==> config.mk <==
export PLATFORM = ihp-sg13g2
export DESIGN_NAME = mem_miss_controller
export DESIGN_NICKNAME = d
export VERILOG_FILES = /design/src/rtl/mem_miss_controller_pkg.sv /design/src/rtl/mem_miss_controller_sat_counter.sv /design/src/rtl/mem_miss_controller.sv
export SDC_FILE = /design/constraint.sdc
export NUM_CORES = 1
export LEC_CHECK = 0
export BUFFER_PORTS_ARGS = -buffer_cell sg13g2_buf_2
export CAP_MARGIN = 20
export CORE_ASPECT_RATIO = 0.8
export CORE_MARGIN = 22
export CORE_UTILIZATION = 43
export CTS_CLUSTER_SIZE = 6
export DETAILED_ROUTE_END_ITERATION = 10
export HOLD_SLACK_MARGIN = 0.08
export PLACE_DENSITY = 0.68
export SETUP_SLACK_MARGIN = 0.5
export SYNTH_ARGS = -nofsm -noshare
export SYNTH_HDL_FRONTEND = slang
export SYNTH_SLANG_ARGS = --single-unit
==> constraint.sdc <==
create_clock -name clk -period 1.7 [get_ports clk]
set_clock_uncertainty 0.1 [all_clocks]
set_input_delay 0.17 -clock clk [delete_from_list [all_inputs] [get_ports clk]]
set_output_delay 0.17 -clock clk [all_outputs]
set_load 0.01 [all_outputs]
==> src/rtl/mem_miss_controller_pkg.sv <==
// Shared types and constants for the M-stage memory miss controller.
// Combinational only; no latency.
// No flow control.
package mem_ctrl_pkg;

  // Controller states; 3-bit encoding covers all seven.
  typedef enum logic [2:0] {
    ST_IDLE      = 3'd0,
    ST_L2_ACCESS = 3'd1,
    ST_MM_READ   = 3'd2,
    ST_L2_FILL   = 3'd3,
    ST_L1_FILL   = 3'd4,
    ST_REPLAY    = 3'd5,
    ST_MM_WRITE  = 3'd6
  } mem_state_t;

  // Number of cycles the REPLAY state holds all status outputs low.
  localparam int REPLAY_HOLD = 1;

endpackage

==> src/rtl/mem_miss_controller_sat_counter.sv <==
// Saturating event counter: counts inc pulses and sticks at all-ones.
// Count visible one cycle after the inc pulse.
// No backpressure; inc is a plain pulse.
module sat_counter #(
  parameter int CNT_WIDTH = 32
) (
  input  logic                 clk,
  input  logic                 rst_n,
  input  logic                 inc,
  output logic [CNT_WIDTH-1:0] count
);

  // Increment on inc unless already saturated.
  always_ff @(posedge clk or negedge rst_n) begin
    if (!rst_n) begin
      count <= '0;
    end else if (inc && (count != {CNT_WIDTH{1'b1}})) begin
      count <= count + 1'b1;
    end
  end

endmodule

==> src/rtl/mem_miss_controller.sv <==
// Control FSM sequencing L1 miss -> L2 lookup -> main memory -> L2/L1 refill, plus store write-through.
// Load hits complete in the same cycle; misses stall until refill, then one REPLAY cycle.
// Holds mem_stall high while busy; main-memory request held until mm_ack.
module mem_miss_controller
  import mem_ctrl_pkg::*;
#(
  parameter int ADDR_WIDTH = 32,
  parameter int L2_LATENCY = 4,
  parameter int CNT_WIDTH  = 32
) (
  input  logic                  clk,
  input  logic                  rst_n,
  input  logic                  mem_req,
  input  logic                  mem_we,
  input  logic [ADDR_WIDTH-1:0] mem_addr,
  input  logic                  l1_hit,
  input  logic                  l2_hit,
  input  logic                  mm_ack,
  output logic                  mm_req,
  output logic                  mm_we,
  output logic [ADDR_WIDTH-1:0] fill_addr,
  output logic                  l2_fill_en,
  output logic                  l1_fill_en,
  output logic                  mem_stall,
  output logic                  l1_miss,
  output logic                  l2_miss,
  output logic                  cache_busy,
  output logic [CNT_WIDTH-1:0]  l1_miss_count,
  output logic [CNT_WIDTH-1:0]  l2_miss_count
);

  // Latency counter is shared between the L2 lookup wait and the REPLAY hold.
  localparam int LAT_MAX = (L2_LATENCY > REPLAY_HOLD) ? L2_LATENCY : REPLAY_HOLD;
  localparam int LAT_W   = (LAT_MAX > 1) ? $clog2(LAT_MAX + 1) : 1;
  localparam logic [LAT_W-1:0] LAT_INIT    = LAT_W'(L2_LATENCY);
  localparam logic [LAT_W-1:0] REPLAY_INIT = LAT_W'(REPLAY_HOLD - 1);

  mem_state_t            state, state_nxt;
  logic [LAT_W-1:0]      lat_cnt, lat_nxt;
  logic [ADDR_WIDTH-1:0] addr_nxt;
  logic                  l1_inc, l2_inc;
  logic                  l2_last;

  // L2 lookup spans max(L2_LATENCY,1) cycles: the counter is loaded with
  // L2_LATENCY and l2_hit is sampled once it has counted down to 1, so a
  // latency of 0 samples on the very first L2_ACCESS cycle.
  assign l2_last = (lat_cnt <= LAT_W'(1));

  // State, latched miss address and latency counter.
  always_ff @(posedge clk or negedge rst_n) begin
    if (!rst_n) begin
      state     <= ST_IDLE;
      lat_cnt   <= '0;
      fill_addr <= '0;
    end else begin
      state     <= state_nxt;
      lat_cnt   <= lat_nxt;
      fill_addr <= addr_nxt;
    end
  end

  // Next-state and Moore/Mealy outputs; IDLE is the only state that looks at the M-stage request.
  always_comb begin
    state_nxt  = state;
    lat_nxt    = lat_cnt;
    addr_nxt   = fill_addr;
    mm_req     = 1'b0;
    mm_we      = 1'b0;
    l2_fill_en = 1'b0;
    l1_fill_en = 1'b0;
    mem_stall  = 1'b0;
    l1_miss    = 1'b0;
    l2_miss    = 1'b0;
    cache_busy = 1'b0;
    l1_inc     = 1'b0;
    l2_inc     = 1'b0;

    case (state)
      ST_IDLE: begin
        if (mem_req) begin
          if (mem_we) begin
            // Write-through, no-allocate: every store goes to main memory.
            mem_stall = 1'b1;
            addr_nxt  = mem_addr;
            state_nxt = ST_MM_WRITE;
          end else if (!l1_hit) begin
            mem_stall = 1'b1;
            addr_nxt  = mem_addr;
            l1_inc    = 1'b1;
            lat_nxt   = LAT_INIT;
            state_nxt = ST_L2_ACCESS;
          end
        end
      end

      ST_L2_ACCESS: begin
        l1_miss   = 1'b1;
        mem_stall = 1'b1;
        if (l2_last) begin
          lat_nxt = '0;
          if (l2_hit) begin
            state_nxt = ST_L1_FILL;
          end else begin
            l2_inc    = 1'b1;
            state_nxt = ST_MM_READ;
          end
        end else begin
          lat_nxt = lat_cnt - 1'b1;
        end
      end

      ST_MM_READ: begin
        mm_req    = 1'b1;
        l1_miss   = 1'b1;
        l2_miss   = 1'b1;
        mem_stall = 1'b1;
        if (mm_ack) begin
          state_nxt = ST_L2_FILL;
        end
      end

      ST_L2_FILL: begin
        l2_fill_en = 1'b1;
        cache_busy = 1'b1;
        l1_miss    = 1'b1;
        mem_stall  = 1'b1;
        state_nxt  = ST_L1_FILL;
      end

      ST_L1_FILL: begin
        l1_fill_en = 1'b1;
        cache_busy = 1'b1;
        l1_miss    = 1'b1;
        mem_stall  = 1'b1;
        lat_nxt    = REPLAY_INIT;
        state_nxt  = ST_REPLAY;
      end

      ST_REPLAY: begin
        // Outputs all low so the held instruction retires; its inputs are not a new request.
        if (lat_cnt == '0) begin
          state_nxt = ST_IDLE;
        end else begin
          lat_nxt = lat_cnt - 1'b1;
        end
      end

      ST_MM_WRITE: begin
        mm_req     = 1'b1;
        mm_we      = 1'b1;
        mem_stall  = 1'b1;
        cache_busy = 1'b1;
        if (mm_ack) begin
          lat_nxt   = REPLAY_INIT;
          state_nxt = ST_REPLAY;
        end
      end

      default: begin
        state_nxt = ST_IDLE;
      end
    endcase
  end

  sat_counter #(
    .CNT_WIDTH(CNT_WIDTH)
  ) u_l1_cnt (
    .clk   (clk),
    .rst_n (rst_n),
    .inc   (l1_inc),
    .count (l1_miss_count)
  );

  sat_counter #(
    .CNT_WIDTH(CNT_WIDTH)
  ) u_l2_cnt (
    .clk   (clk),
    .rst_n (rst_n),
    .inc   (l2_inc),
    .count (l2_miss_count)
  );

endmodule
==> reports/qor.csv, run 1 <==
stage;metric;value;unit
logic_synthesis;cell taking the most area after synthesis;dfrbpq_1;
logic_synthesis;Yosys warning total;1;
setup_path;launch point of the critical path;u_l1_cnt.count[0];
pwr;Final Total Pwr;8.29;mW
timing;max-fanout violation count;1;
detailed_routing;total via count after detailed routing;4549;
floorplanning;number of rows in the core area;33;
timing;maximum operating frequency;696;MHz
timing;endpoints failing hold;0;
flow_run;reported max-cap violation count;0;
detailed_routing;wire length after detailed routing;22300;um
place;Port Buf Inserts;142;
hold_path;Worst Hold Launch;l2_hit;
floorplanning;Initial Utilization;43.7;%
pwr;VDD IR max;6.02;mV
setup_path;Critical Path Sink Type;flop;
floorplanning;area of the placeable core;19800;um2
clock_tree;clock tree from TritonCTS;built;
detailed_routing;Pre-antenna DRT Iters;4;
setup_path;worst setup slack for register-to-register paths;0.26;ns
clock_tree;buffer depth of the longest clock path;2;
setup_path;Worst Path Required;1.77;ns
final_layout;final core occ;67.2;%
logic_synthesis;number of nets produced by synthesis;475;
detailed_routing;total DRC errors in the routed layout;0;
floorplanning;die footprint;34600;um2
timing;count of final setup violators;0;
timing;fin crit share;84.5;%
run_status;violations in the final reports;max-fanout violations;
run_status;result of the run;finished with violations;
final_layout;number of nets in the layout;820;
global_routing;pin count of the biggest net entering global routing;17;
place;placed insts;597;
detailed_routing;Via density;5.73;
final_layout;synth-to-layout area growth;53.7;%
logic_synthesis;Seq cells post-synth;102;
setup_path;Slowest Stage Delay on Critical Path;0.21;ns
setup_path;Crit Reg-Reg Startpoint;u_l1_cnt.count[0];
global_routing;first-pass GRT wire length;32900;um
clock_tree;worst-skew pair later-pin latency;0.30;ns
detailed_routing;highest metal layer with signal wires;Metal4;
logic_synthesis;Post-Syn Instances;436;
logic_synthesis;dominant synthesized flop cell;dfrbpq_1;
logic_synthesis;sequential fraction of the synthesis area;57.8;%
clock_tree;total number of clock tree sinks;102;
floorplanning;die outline height;171;um
setup_path;cell-by-cell trace of the critical path;and4_1 -> nand3_1 -> buf_2 -> or3_2 -> buf_2 -> buf_8 -> nor3_2 -> xor2_1;
logic_synthesis;Synth top area share;57.8;%
clock_tree;clock tree root driver cell;buf_8;
timing;setup repair after global routing missed its margin;yes;
detailed_routing;Starting DRT DRC Count;197;
place;global placer's final weighted congestion;0.575;
floorplanning;Die Wd;203;um
logic_synthesis;number of different library cells in the post-synthesis netlist;30;
clock_tree;number of buffers created by CTS;17;
clock_tree;depth of the CTS H-tree;4;
setup_path;sum of buffers and inverters on the critical path;3;
pwr;reported leakage power;522;nW
setup_path;dominant delay contributor by cell family on the critical path;simple AND/OR/NAND/NOR gates;
final_layout;fraction of final layout cells sized beyond drive strength 1;42.4;%
place;DPL Wire Length;14600;um
setup_path;Crit path arrival time;1.51;ns
logic_synthesis;post-synthesis instance area;8640;um2
logic_synthesis;cell with the most instances after synthesis;dfrbpq_1;
global_routing;number of antenna violations at the first check in global routing;0;
final_layout;layout filler cell count;914;
setup_path;Worst path slowest cell;or3_2;
detailed_routing;Final ANT Viol Nets;0;
detailed_routing;Detail Route Metal4 WL;390;um
final_layout;number of antenna cells inserted;0;
setup_path;category of the worst setup path launch point;flop;
detailed_routing;Metal3 layer wire length in the routed design;9530;um
detailed_routing;detail-routed net length per standard cell;28.1;um
timing;max_slew headroom;90.3;%
timing;measured slew at the worst slew-check pin;0.243;ns
setup_path;most repeated library cell on the critical path;buf_2;
clock_tree;clock slew at the register clock pins of the worst setup and hold paths;0.03;ns
pwr;Power per Cell Area;624;nW/um2
logic_synthesis;most frequent cells after synthesis;dfrbpq_1 (102), mux2_1 (39), nand2_1 (32), xnor2_1 (32);
timing;max-slew violation count;0;
global_routing;aggregate global routing overflow;0;
setup_path;Max Fanout on Critical Path;6;
detailed_routing;Metal2 wire length;12400;um
hold_path;worst hold-check path type;in2reg;
global_routing;GR Util All Layers;8.35;%
timing;crit path time final;1.44;ns
floorplanning;tapcell count;0;
floorplanning;number of I/O pins;143;
timing;setup total negative slack;0;ns
global_routing;vias in the first global route;4641;
setup_path;startpoint-to-endpoint class of the critical path;reg2reg;
final_layout;non-filler instance count after layout;794;
logic_synthesis;ranking of synthesized cells by area;dfrbpq_1 (58%), mux2_1 (8.2%), xnor2_1 (5.4%), a21oi_1 (2.7%), nand2_1 (2.7%);
logic_synthesis;post-synthesis area per instance;19.8;um2
[where the power goes]
group | total (mW) | switching, mW | internal (mW)
Combinational | 1.95 | 0.866 | 1.08
Sequential | 4.17 | 0.213 | 3.96
Clock | 2.16 | 0.705 | 1.46
[logic make-up after synthesis]
| group | share of synthesized area (%) |
|---|---|
| AOI/OAI and AO/OA | 4.28 |
| buffers and inverters | 2.92 |
| xor gates and xnor gates | 6.72 |
| DFF | 57.8 |
| muxes | 8.19 |
| and+or+nand+nor | 20.1 |
[tightest hold or removal path, stage by stage]
cell and delay [ns]:
buf_2 0.06, nor2_2 0.05, and3_2 0.12, nand2_2 0.04
xnor2_1 0.05
[state kept, by name, indices dropped and copies added (netlist names)]
signal / count
lat_cnt: 3
state: 3
u_l2_cnt.count: 32
fill_addr: 32
u_l1_cnt.count: 32
[layout make-up]
cell class              instances  area, um2  area share, %
flip-flops and latches        102       5090           38.3
repair buffers                347       3550           26.8
multi-input cells             300       3710           27.9
clock buffers                  22        786           5.92
inverters                      13       88.9          0.669
clock inverters                10       54.4          0.410
[placed cells by master, fill, tap and decap left out, types with 2 or more instances in the layout]
cell type / count
buf_2: 175
buf_1: 120
dfrbpq_2: 52
dfrbpq_1: 50
mux2_1: 39
dlygate4sd3_1: 34
xnor2_1: 32
nand3_1: 23
nand2_1: 22
nand4_1: 21
inv_1: 21
buf_16: 20
nor2_2: 18
a21oi_1: 17
and2_1: 15
nor3_2: 14
buf_8: 14
nand2_2: 10
nor4_2: 10
nand2b_1: 9
a21oi_2: 9
nor2_1: 9
o21ai_1: 8
xor2_1: 8
buf_4: 6
and3_1: 5
nor2b_1: 5
and3_2: 4
or2_1: 4
and4_1: 4
a21o_1: 4
nor3_1: 2
or4_1: 2
or3_2: 2
[per-layer routing]
layer / vias up / track usage (%)
Metal2: 2160 / 21.5
Metal1: 2308 / -
Metal3: 81 / 13.0
Metal5: - / 0
Metal4: 0 / 0
[worst paths after layout]
kind	cells after the start	end
worst max register to register	8	u_l1_cnt.count[17]
worst min register to register	1	u_l1_cnt.count[15]
worst max-delay path	8	u_l1_cnt.count[17]
max in group asynchronous	4	u_l1_cnt.count[9]
min in group asynchronous	2	u_l2_cnt.count[13]
worst min-delay path	5	u_l2_cnt.count[0]
[stage by stage]
step           area (um2)  setup slack (ns)  hold slack [ns]
6_report            13300             0.264            0.124
5_1_grt             13300             0.225            0.129
4_1_cts             12600             0.339           0.0838
3_5_place_dp        10200             0.183            0.181
3_3_place_gp        10200             0.221            0.177
2_1_floorplan        8820             0.310            0.167
[repair_timing]
item                                    CTS  global route
resized for setup                        73            66
endpoints found under the hold margin    35             0
setup buffers                            90            41
hold buffers                             34             0
pin swaps                                49            46
endpoints found under the setup margin  104           100
(Power assumes the default switching activity.)
==> inputs of run 2 (changes only) <==
--- a/config.mk
+++ b/config.mk
@@ -5,6 +5,7 @@
 export SDC_FILE = /design/constraint.sdc
 export NUM_CORES = 1
 export LEC_CHECK = 0
+export ABC_AREA = 1
 export BUFFER_PORTS_ARGS = -buffer_cell sg13g2_buf_2
 export CAP_MARGIN = 20
 export CORE_ASPECT_RATIO = 0.8
==> constraint.sdc (replaced) <==
create_clock -name clk -period 1.4 [get_ports clk]
set_clock_uncertainty 0.1 [all_clocks]
set_input_delay 0.14 -clock clk [delete_from_list [all_inputs] [get_ports clk]]
set_output_delay 0.14 -clock clk [all_outputs]
set_load 0.01 [all_outputs]
==> run 2 against run 1 <==
The flow finishes with violations (negative hold slack, max-fanout violations, negative setup slack). Critical path depth rose by 24. Total power up 38%. Routed wire length rose by 20%. Count of clock-buffer cells in the layout unchanged. Hold slack lost 0.14 ns. Critical endpoint is now u_l2_cnt.count[3]. Largest power group unchanged.
==> reports/qor.csv, run 2 <==
stage;metric;value;unit
run_status;result of the run;finished with violations;
run_status;violations in the final reports;negative hold slack, max-fanout violations, negative setup slack;
final_layout;number of nets in the layout;1017;
clock_tree;total number of clock tree sinks;102;
pwr;Power per Cell Area;702;nW/um2
logic_synthesis;dominant synthesized flop cell;dfrbpq_1;
setup_path;Crit path arrival time;2.70;ns
detailed_routing;highest metal layer with signal wires;Metal5;
floorplanning;tapcell count;0;
logic_synthesis;Yosys warning total;1;
floorplanning;number of rows in the core area;34;
floorplanning;die footprint;35900;um2
hold_path;number of stages on the worst hold path;3;
setup_path;Critical Path Sink Type;flop;
flow_run;reported max-cap violation count;0;
logic_synthesis;number of different library cells in the post-synthesis netlist;27;
timing;endpoints failing hold;1;
logic_synthesis;post-synthesis area per instance;17.4;um2
setup_path;category of the worst setup path launch point;flop;
floorplanning;die outline height;174;um
detailed_routing;total DRC errors in the routed layout;0;
timing;setup total negative slack;-63.05;ns
clock_tree;clock slew at the register clock pins of the worst setup and hold paths;0.03;ns
pwr;reported leakage power;488;nW
global_routing;number of antenna violations at the first check in global routing;0;
floorplanning;Die Wd;206;um
final_layout;most used cells in the layout excluding fill and tap cells;buf_1 (164), buf_2 (145), buf_8 (101);
timing;setup repair after global routing missed its margin;yes;
setup_path;destination of the worst register-to-register timing path;u_l2_cnt.count[3];
global_routing;aggregate global routing overflow;0;
place;Port Buf Inserts;142;
timing;max-slew violation count;0;
logic_synthesis;Seq cells post-synth;102;
timing;maximum operating frequency;380;MHz
logic_synthesis;Synth top area share;55.1;%
pwr;Final Total Pwr;11.4;mW
logic_synthesis;number of nets produced by synthesis;561;
global_routing;vias in the first global route;5225;
timing;slack of the critical path;-1.23;ns
setup_path;length in cells of the worst reg-to-reg path;32;
setup_path;most repeated library cell on the critical path;buf_1;
detailed_routing;total via count after detailed routing;5402;
setup_path;Crit Reg-Reg Startpoint;u_l2_cnt.count[1];
timing;crit path time final;2.63;ns
logic_synthesis;sequential fraction of the synthesis area;55.1;%
detailed_routing;Pre-antenna DRT Iters;4;
hold_path;worst hold-check path type;in2reg;
setup_path;startpoint-to-endpoint class of the critical path;reg2reg;
detailed_routing;Final ANT Viol Nets;0;
clock_tree;clock tree root driver cell;buf_8;
setup_path;Slowest Stage Delay on Critical Path;0.19;ns
hold_path;Worst Hold Launch;mm_ack;
setup_path;Max Fanout on Critical Path;2;
place;DPL Wire Length;16400;um
final_layout;registers with the most flip-flops;fill_addr: 32 flops, u_l1_cnt.count: 32 flops, u_l2_cnt.count: 32 flops;
detailed_routing;Metal2 wire length;15400;um
clock_tree;buffer depth of the longest clock path;2;
detailed_routing;Starting DRT DRC Count;292;
timing;max_slew headroom;90.5;%
detailed_routing;Detail Route Metal4 WL;1020;um
timing;hold slack;-0.0175;ns
logic_synthesis;cell taking the most area after synthesis;dfrbpq_1;
detailed_routing;detail-routed net length per standard cell;27.0;um
clock_tree;worst-skew pair later-pin latency;0.30;ns
detailed_routing;Metal3 layer wire length in the routed design;10400;um
logic_synthesis;post-synthesis instance area;9060;um2
setup_path;worst setup slack for register-to-register paths;-1.23;ns
timing;max-fanout violation count;1;
logic_synthesis;most frequent cells after synthesis;dfrbpq_1 (102), nand2_1 (87), inv_1 (55), nand3_1 (42), xnor2_1 (39);
clock_tree;number of buffers created by CTS;17;
final_layout;number of antenna cells inserted;0;
clock_tree;Post-CTS Hold Fix Bufs;33;
setup_path;Worst Path Required;1.47;ns
timing;count of final setup violators;64;
place;global placer's final weighted congestion;0.542;
detailed_routing;wire length after detailed routing;26800;um
clock_tree;depth of the CTS H-tree;4;
setup_path;Worst path slowest cell;dfrbpq_2;
final_layout;most frequent standard cell in the layout excluding fill and tap cells;buf_1;
final_layout;final core occ;78.1;%
final_layout;synth-to-layout area growth;79.6;%
timing;measured slew at the worst slew-check pin;0.237;ns
final_layout;fraction of final layout cells sized beyond drive strength 1;44.1;%
logic_synthesis;cell with the most instances after synthesis;dfrbpq_1;
floorplanning;number of I/O pins;143;
floorplanning;area of the placeable core;20900;um2
detailed_routing;Via density;5.45;
clock_tree;clock tree from TritonCTS;built;
global_routing;GR Util All Layers;8.77;%
logic_synthesis;Post-Syn Instances;522;
global_routing;first-pass GRT wire length;36400;um
timing;fin crit share;188;%
pwr;VDD IR max;15.9;mV
floorplanning;Initial Utilization;43.5;%
hold_path;worst hold endpoint;state[1];
logic_synthesis;ranking of synthesized cells by area;dfrbpq_1 (55%), nand2_1 (7.0%), mux2_1 (6.4%), xnor2_1 (6.2%), nand3_1 (4.2%);
global_routing;pin count of the biggest net entering global routing;17;
## run 2: changes by cell type after synthesis, moves of 9 or more
cell	previous run	this run
nand2_1	32	87
inv_1	13	55
nand3_1	23	42
and2_1	15	1
nor3_1	15	26
a21oi_1	26	17
nand4_1	21	12
## run 2: how the worst max path moves through the flow
| stage | from | end | depth (start not counted) |
|---|---|---|---|
| after floorplan | u_l2_cnt.count[0] | u_l2_cnt.count[0] | 21 |
| after global placement | u_l2_cnt.count[0] | u_l2_cnt.count[3] | 21 |
| after detailed placement | u_l2_cnt.count[0] | u_l2_cnt.count[7] | 21 |
| after CTS | u_l2_cnt.count[1] | u_l2_cnt.count[27] | 21 |
| after global routing | u_l2_cnt.count[0] | u_l2_cnt.count[19] | 23 |
| final | u_l2_cnt.count[1] | u_l2_cnt.count[3] | 32 |
## run 2: worst max-delay path: cells and delay by family, from the launching register on
| family | cells | cell delay (ns) |
|---|---|---|
| DFF | 1 | 0.19 |
| xor gates and xnor gates | 1 | 0.11 |
| buffers and inverters | 27 | 1.84 |
| and+or+nand+nor | 4 | 0.25 |
## run 2: where the power goes
| group | internal (mW) | switching, mW |
|---|---|---|
| sequential | 4.97 | 0.340 |
| combinational | 1.98 | 1.47 |
| clock | 1.77 | 0.909 |
## run 2: final cells by class
class,instances,area [um2]
Timing Repair Buffer,454,6010
Sequential cell,102,5070
Fill cell,750,4570
Multi-Input combinational cell,348,4010
Clock buffer,22,786
Inverter,55,343
Clock inverter,10,54.4
## run 2: timing repair
| item | 4_1_cts | 5_1_grt |
|---|---|---|
| gates resized for setup | 111 | 199 |
| hold endpoints to repair | 38 | 1 |
| setup endpoints to repair | 160 | 164 |
| pin swaps | 28 | 53 |
| setup buffers | 72 | 56 |
## run 2: metal layers
metal | track usage [%] | vias to the layer above
Metal2 | 22.8 | 2524
Metal1 | - | 2732
Metal4 | 0.452 | 2
Metal5 | 0 | -
Metal3 | 12.9 | 144
## run 2: kinds of logic (layout without fill, tap and decap cells)
family / count (synthesis) / count (layout) / share of synthesized area (%)
buffers and inverters: 72 / 541 / 5.24
xor gates and xnor gates: 47 / 47 / 7.53
and+or+nand+nor: 233 / 233 / 22.0
DFF: 102 / 102 / 55.1
muxes: 32 / 32 / 6.41
AOI/OAI and AO/OA: 36 / 36 / 3.74
## run 2: metrics by stage
stage | cell area [um2] | worst slack, ns | instances
floorplan | 9420 | -1.09 | 522
global placement | 11700 | -0.844 | 796
detailed placement | 11700 | -0.912 | 798
CTS | 14400 | -0.921 | 935
global route | 16300 | -1.42 | 991
finish | 16300 | -1.23 | 991
==> inputs of run 3 (changes only) <==
--- a/config.mk
+++ b/config.mk
@@ -10,11 +10,11 @@
 export CAP_MARGIN = 20
 export CORE_ASPECT_RATIO = 0.8
 export CORE_MARGIN = 22
-export CORE_UTILIZATION = 43
+export CORE_UTILIZATION = 54
 export CTS_CLUSTER_SIZE = 6
 export DETAILED_ROUTE_END_ITERATION = 10
 export HOLD_SLACK_MARGIN = 0.08
-export PLACE_DENSITY = 0.68
+export PLACE_DENSITY = 0.83
 export SETUP_SLACK_MARGIN = 0.5
 export SYNTH_ARGS = -nofsm -noshare
 export SYNTH_HDL_FRONTEND = slang
==> run 3 against run 2 <==
Synthesized area did not move. The flow now stops in global routing. Synthesized cell count did not move.
==> reports/qor.csv, run 3 <==
stage;metric;value;unit
run_status;result of the run;stopped before the end;
run_status;Exit stage;global routing;
run_status;error that stopped the run;[ERROR DPL-0038] Utilization greater than 100%, impossible to legalize;
logic_synthesis;number of nets produced by synthesis;561;
logic_synthesis;most frequent cells after synthesis;dfrbpq_1 (102), nand2_1 (87), inv_1 (55), nand3_1 (42), xnor2_1 (39);
clock_tree;depth of the CTS H-tree;4;
floorplanning;Initial Utilization;55.3;%
logic_synthesis;portion of netlist area occupied by mux cells;6.41;%
global_routing;pin count of the biggest net entering global routing;17;
logic_synthesis;xor/xnor cell area share of the yosys netlist;7.53;%
place;DP Area;11700;um2
timing;endpoint pin with the least setup slack after global-route repair;u_l2_cnt.count[25]$_DFFE_PN0P_/D;
logic_synthesis;post-synthesis instance area;9060;um2
logic_synthesis;ranking of synthesized cells by area;dfrbpq_1 (55%), nand2_1 (7.0%), mux2_1 (6.4%), xnor2_1 (6.2%), nand3_1 (4.2%);
logic_synthesis;dominant synthesized flop cell;dfrbpq_1;
floorplanning;number of rows in the core area;30;
floorplanning;die outline height;160;um
place;Port Buf Inserts;142;
timing;type of pin the worst path ends at;sequential cell input;
floorplanning;Die Wd;189;um
logic_synthesis;Synth top area share;55.1;%
place;global placer's final weighted congestion;0.591;
logic_synthesis;cell taking the most area after synthesis;dfrbpq_1;
logic_synthesis;number of different library cells in the post-synthesis netlist;27;
place;DPL Wire Length;16800;um
logic_synthesis;Post-Syn Instances;522;
clock_tree;number of buffers created by CTS;17;
clock_tree;buffer depth of the longest clock path;2;
logic_synthesis;cell with the most instances after synthesis;dfrbpq_1;
clock_tree;clock tree root driver cell;buf_8;
logic_synthesis;sequential fraction of the synthesis area;55.1;%
logic_synthesis;synthesized-area fraction occupied by ao, oa, aoi and oai cells;3.74;%
logic_synthesis;Seq cells post-synth;102;
logic_synthesis;post-synthesis area per instance;17.4;um2
floorplanning;number of I/O pins;143;
clock_tree;total number of clock tree sinks;102;
logic_synthesis;simple-gate area share of the yosys netlist;22.0;%
logic_synthesis;combinational family with the most area after synthesis;simple AND/OR/NAND/NOR gates;
logic_synthesis;Yosys warning total;1;
## run 3: cell counts after synthesis
Identical to the previous run, type by type.
## run 3: stage by stage
stage	setup TNS [ns]	instances	setup slack (ns)	hold WS (ns)	utilization [%]
floorplan	-49.38	522	-1.09	0.137	-
global placement	-45.58	796	-0.782	0.192	71.1
detailed placement	-52.57	796	-0.977	0.193	71.1
CTS	-52.96	949	-0.972	0.0690	91.3
## run 3: what timing repair did
item                                   CTS
setup buffers                           87
hold buffers                            34
resized for setup                      178
endpoints found under the hold margin   36
setup endpoints to repair              156
pin swaps                               20
## run 3: kinds of logic after synthesis
| logic type | count (synthesis) |
|---|---|
| buf+inv | 72 |
| simple gates | 233 |
| xor+xnor | 47 |
| flops | 102 |
| compound gates | 36 |
| mux | 32 |
==> inputs of run 4 (changes only) <==
--- a/config.mk
+++ b/config.mk
@@ -8,14 +8,10 @@
 export ABC_AREA = 1
 export BUFFER_PORTS_ARGS = -buffer_cell sg13g2_buf_2
 export CAP_MARGIN = 20
-export CORE_ASPECT_RATIO = 0.8
 export CORE_MARGIN = 22
-export CORE_UTILIZATION = 54
-export CTS_CLUSTER_SIZE = 6
+export CORE_UTILIZATION = 40
 export DETAILED_ROUTE_END_ITERATION = 10
-export HOLD_SLACK_MARGIN = 0.08
-export PLACE_DENSITY = 0.83
-export SETUP_SLACK_MARGIN = 0.5
+export PLACE_DENSITY_LB_ADDON = 0.15
 export SYNTH_ARGS = -nofsm -noshare
 export SYNTH_HDL_FRONTEND = slang
 export SYNTH_SLANG_ARGS = --single-unit
==> run 4 against run 3 <==
The flow now finishes, with violations (max-fanout violations, negative setup slack).
==> reports/qor.csv, run 4 (synthesis gave the netlist of run 2 again) <==
stage;metric;value;unit
setup_path;destination of the worst register-to-register timing path;u_l2_cnt.count[7];
timing;setup repair after global routing missed its margin;yes;
setup_path;Worst path slowest cell;dfrbpq_2;
detailed_routing;total via count after detailed routing;4669;
place;worst slack at placement;-0.959;ns
detailed_routing;Final ANT Viol Nets;0;
detailed_routing;detail-routed net length per standard cell;24.4;um
setup_path;startpoint-to-endpoint class of the critical path;reg2reg;
timing;fin crit share;171;%
hold_path;worst hold-check path type;in2async;
clock_tree;depth of the CTS H-tree;4;
pwr;Power per Cell Area;769;nW/um2
detailed_routing;total DRC errors in the routed layout;0;
final_layout;synth-to-layout area growth;48.9;%
setup_path;Critical Path Sink Type;flop;
detailed_routing;Metal2 wire length;11600;um
setup_path;category of the worst setup path launch point;flop;
detailed_routing;Detail Route Metal4 WL;292;um
detailed_routing;wire length after detailed routing;21700;um
timing;maximum operating frequency;418;MHz
pwr;Final Total Pwr;10.4;mW
timing;max_slew headroom;90.5;%
timing;setup total negative slack;-52.39;ns
clock_tree;clock tree from TritonCTS;built;
final_layout;layout filler cell count;1122;
global_routing;pin count of the biggest net entering global routing;17;
global_routing;first-pass GRT wire length;33500;um
setup_path;most repeated library cell on the critical path;nand2_2;
floorplanning;die footprint;37800;um2
timing;measured slew at the worst slew-check pin;0.238;ns
final_layout;number of nets in the layout;916;
flow_run;reported max-cap violation count;0;
setup_path;Worst Path Required;1.48;ns
final_layout;most frequent standard cell in the layout excluding fill and tap cells;buf_2;
timing;endpoints failing hold;0;
setup_path;launch point of the critical path;u_l2_cnt.count[0];
run_status;violations in the final reports;max-fanout violations, negative setup slack;
detailed_routing;Metal3 layer wire length in the routed design;9850;um
floorplanning;die outline height;195;um
timing;max-fanout violation count;1;
clock_tree;clock tree root driver cell;buf_8;
global_routing;vias in the first global route;5001;
final_layout;registers with the most flip-flops;fill_addr: 32 flops, u_l1_cnt.count: 32 flops, u_l2_cnt.count: 32 flops;
setup_path;cell-by-cell trace of the critical path;nand2_2 -> nor2b_2 -> nand2_2 -> nor2b_2 -> nand3_1 -> nor2_2 -> nand2_2 -> nor2_2 -> nand3_1 -> nor3_2 -> nand4_1 -> nor3_2 -> nand4_1 -> nor3_2 -> nand3_1 -> nor2_2 -> nand2_2 -> nand2_2 -> buf_8 -> buf_16 -> nand2_2 -> nand2_1;
floorplanning;tapcell count;0;
run_status;result of the run;finished with violations;
global_routing;aggregate global routing overflow;0;
place;global placer's final weighted congestion;0.592;
timing;count of final setup violators;64;
floorplanning;area of the placeable core;22100;um2
global_routing;number of antenna violations at the first check in global routing;0;
detailed_routing;Via density;5.25;
clock_tree;clock slew at the register clock pins of the worst setup and hold paths;0.03;ns
global_routing;GR Util All Layers;7.61;%
timing;crit path time final;2.39;ns
pwr;VDD IR max;12.1;mV
setup_path;length in cells of the worst reg-to-reg path;22;
setup_path;Slowest Stage Delay on Critical Path;0.19;ns
floorplanning;number of I/O pins;143;
setup_path;Crit path arrival time;2.47;ns
clock_tree;total number of clock tree sinks;102;
detailed_routing;Starting DRT DRC Count;151;
final_layout;number of antenna cells inserted;0;
clock_tree;number of buffers created by CTS;17;
detailed_routing;Pre-antenna DRT Iters;4;
setup_path;worst setup slack for register-to-register paths;-0.99;ns
clock_tree;worst-skew pair later-pin latency;0.30;ns
pwr;reported leakage power;647;nW
timing;max-slew violation count;0;
place;Port Buf Inserts;142;
setup_path;Max Fanout on Critical Path;5;
final_layout;fraction of final layout cells sized beyond drive strength 1;31.6;%
floorplanning;number of rows in the core area;39;
setup_path;Worst Setup EP;u_l2_cnt.count[7];
place;DPL Wire Length;16600;um
floorplanning;Initial Utilization;40.9;%
setup_path;Crit Reg-Reg Startpoint;u_l2_cnt.count[0];
clock_tree;buffer depth of the longest clock path;2;
floorplanning;Die Wd;195;um
final_layout;most used cells in the layout excluding fill and tap cells;buf_2 (162), buf_1 (148), dfrbpq_1 (95);
timing;slack of the critical path;-0.994;ns
run 4: per-stage QoR:
step	hold WS, ns	instances	utilization (%)	cell area [um2]
2_1_floorplan	0.137	522	-	9320
3_3_place_gp	0.193	805	52.6	11700
3_5_place_dp	0.200	805	52.6	11700
4_1_cts	0.0342	880	59.6	13200
5_1_grt	0.0362	890	60.9	13500
6_report	0.0265	890	60.9	13500
run 4: timing repair:
item / 4_1_cts / 5_1_grt
hold endpoints to repair: 33 / 0
setup buffers: 10 / 17
pin swaps: 6 / 7
endpoints found under the setup margin: 65 / 76
hold buffers: 33 / 0
gates resized for setup: 19 / 38
run 4: routing by layer:
layer   track usage, %  up-vias  share of wire (%)
Metal1               -     2522                  -
Metal2            18.8     2098                 53
Metal3            12.4       49                 45
Metal4               0        0                1.3
Metal5               0        -                  0
run 4: report_power, final:
| group | internal [mW] | switching (mW) | total (mW) |
|---|---|---|---|
| registers | 4.95 | 0.296 | 5.24 |
| clock network | 1.77 | 0.883 | 2.66 |
| logic | 1.27 | 1.21 | 2.48 |
| total | 7.99 | 2.39 | 10.4 |
run 4: final cells by class:
type	count	area, um2	share of cell area, %
Clock inverter	10	54.4	0.403
Sequential cell	102	5010	37.1
Timing Repair Buffer	353	3440	25.5
Clock buffer	22	786	5.82
Inverter	55	318	2.35
Multi-Input combinational cell	348	3890	28.8
run 4: worst max-delay path, delay by kind of cell, from the launching register on:
family	cells	cell delay [ns]
and+or+nand+nor	20	1.82
DFF	1	0.19
buffers and inverters	2	0.19
run 4: how the worst min path moves through the flow:
stage	from	to	depth (start not counted)
after floorplan	rst_n	fill_addr[0]	0
after detailed placement	lat_cnt[2]	lat_cnt[2]	2
after CTS	rst_n	u_l1_cnt.count[18]	1
final	rst_n	u_l1_cnt.count[18]	1
after global placement	lat_cnt[2]	lat_cnt[2]	2
after global routing	rst_n	u_l1_cnt.count[18]	1
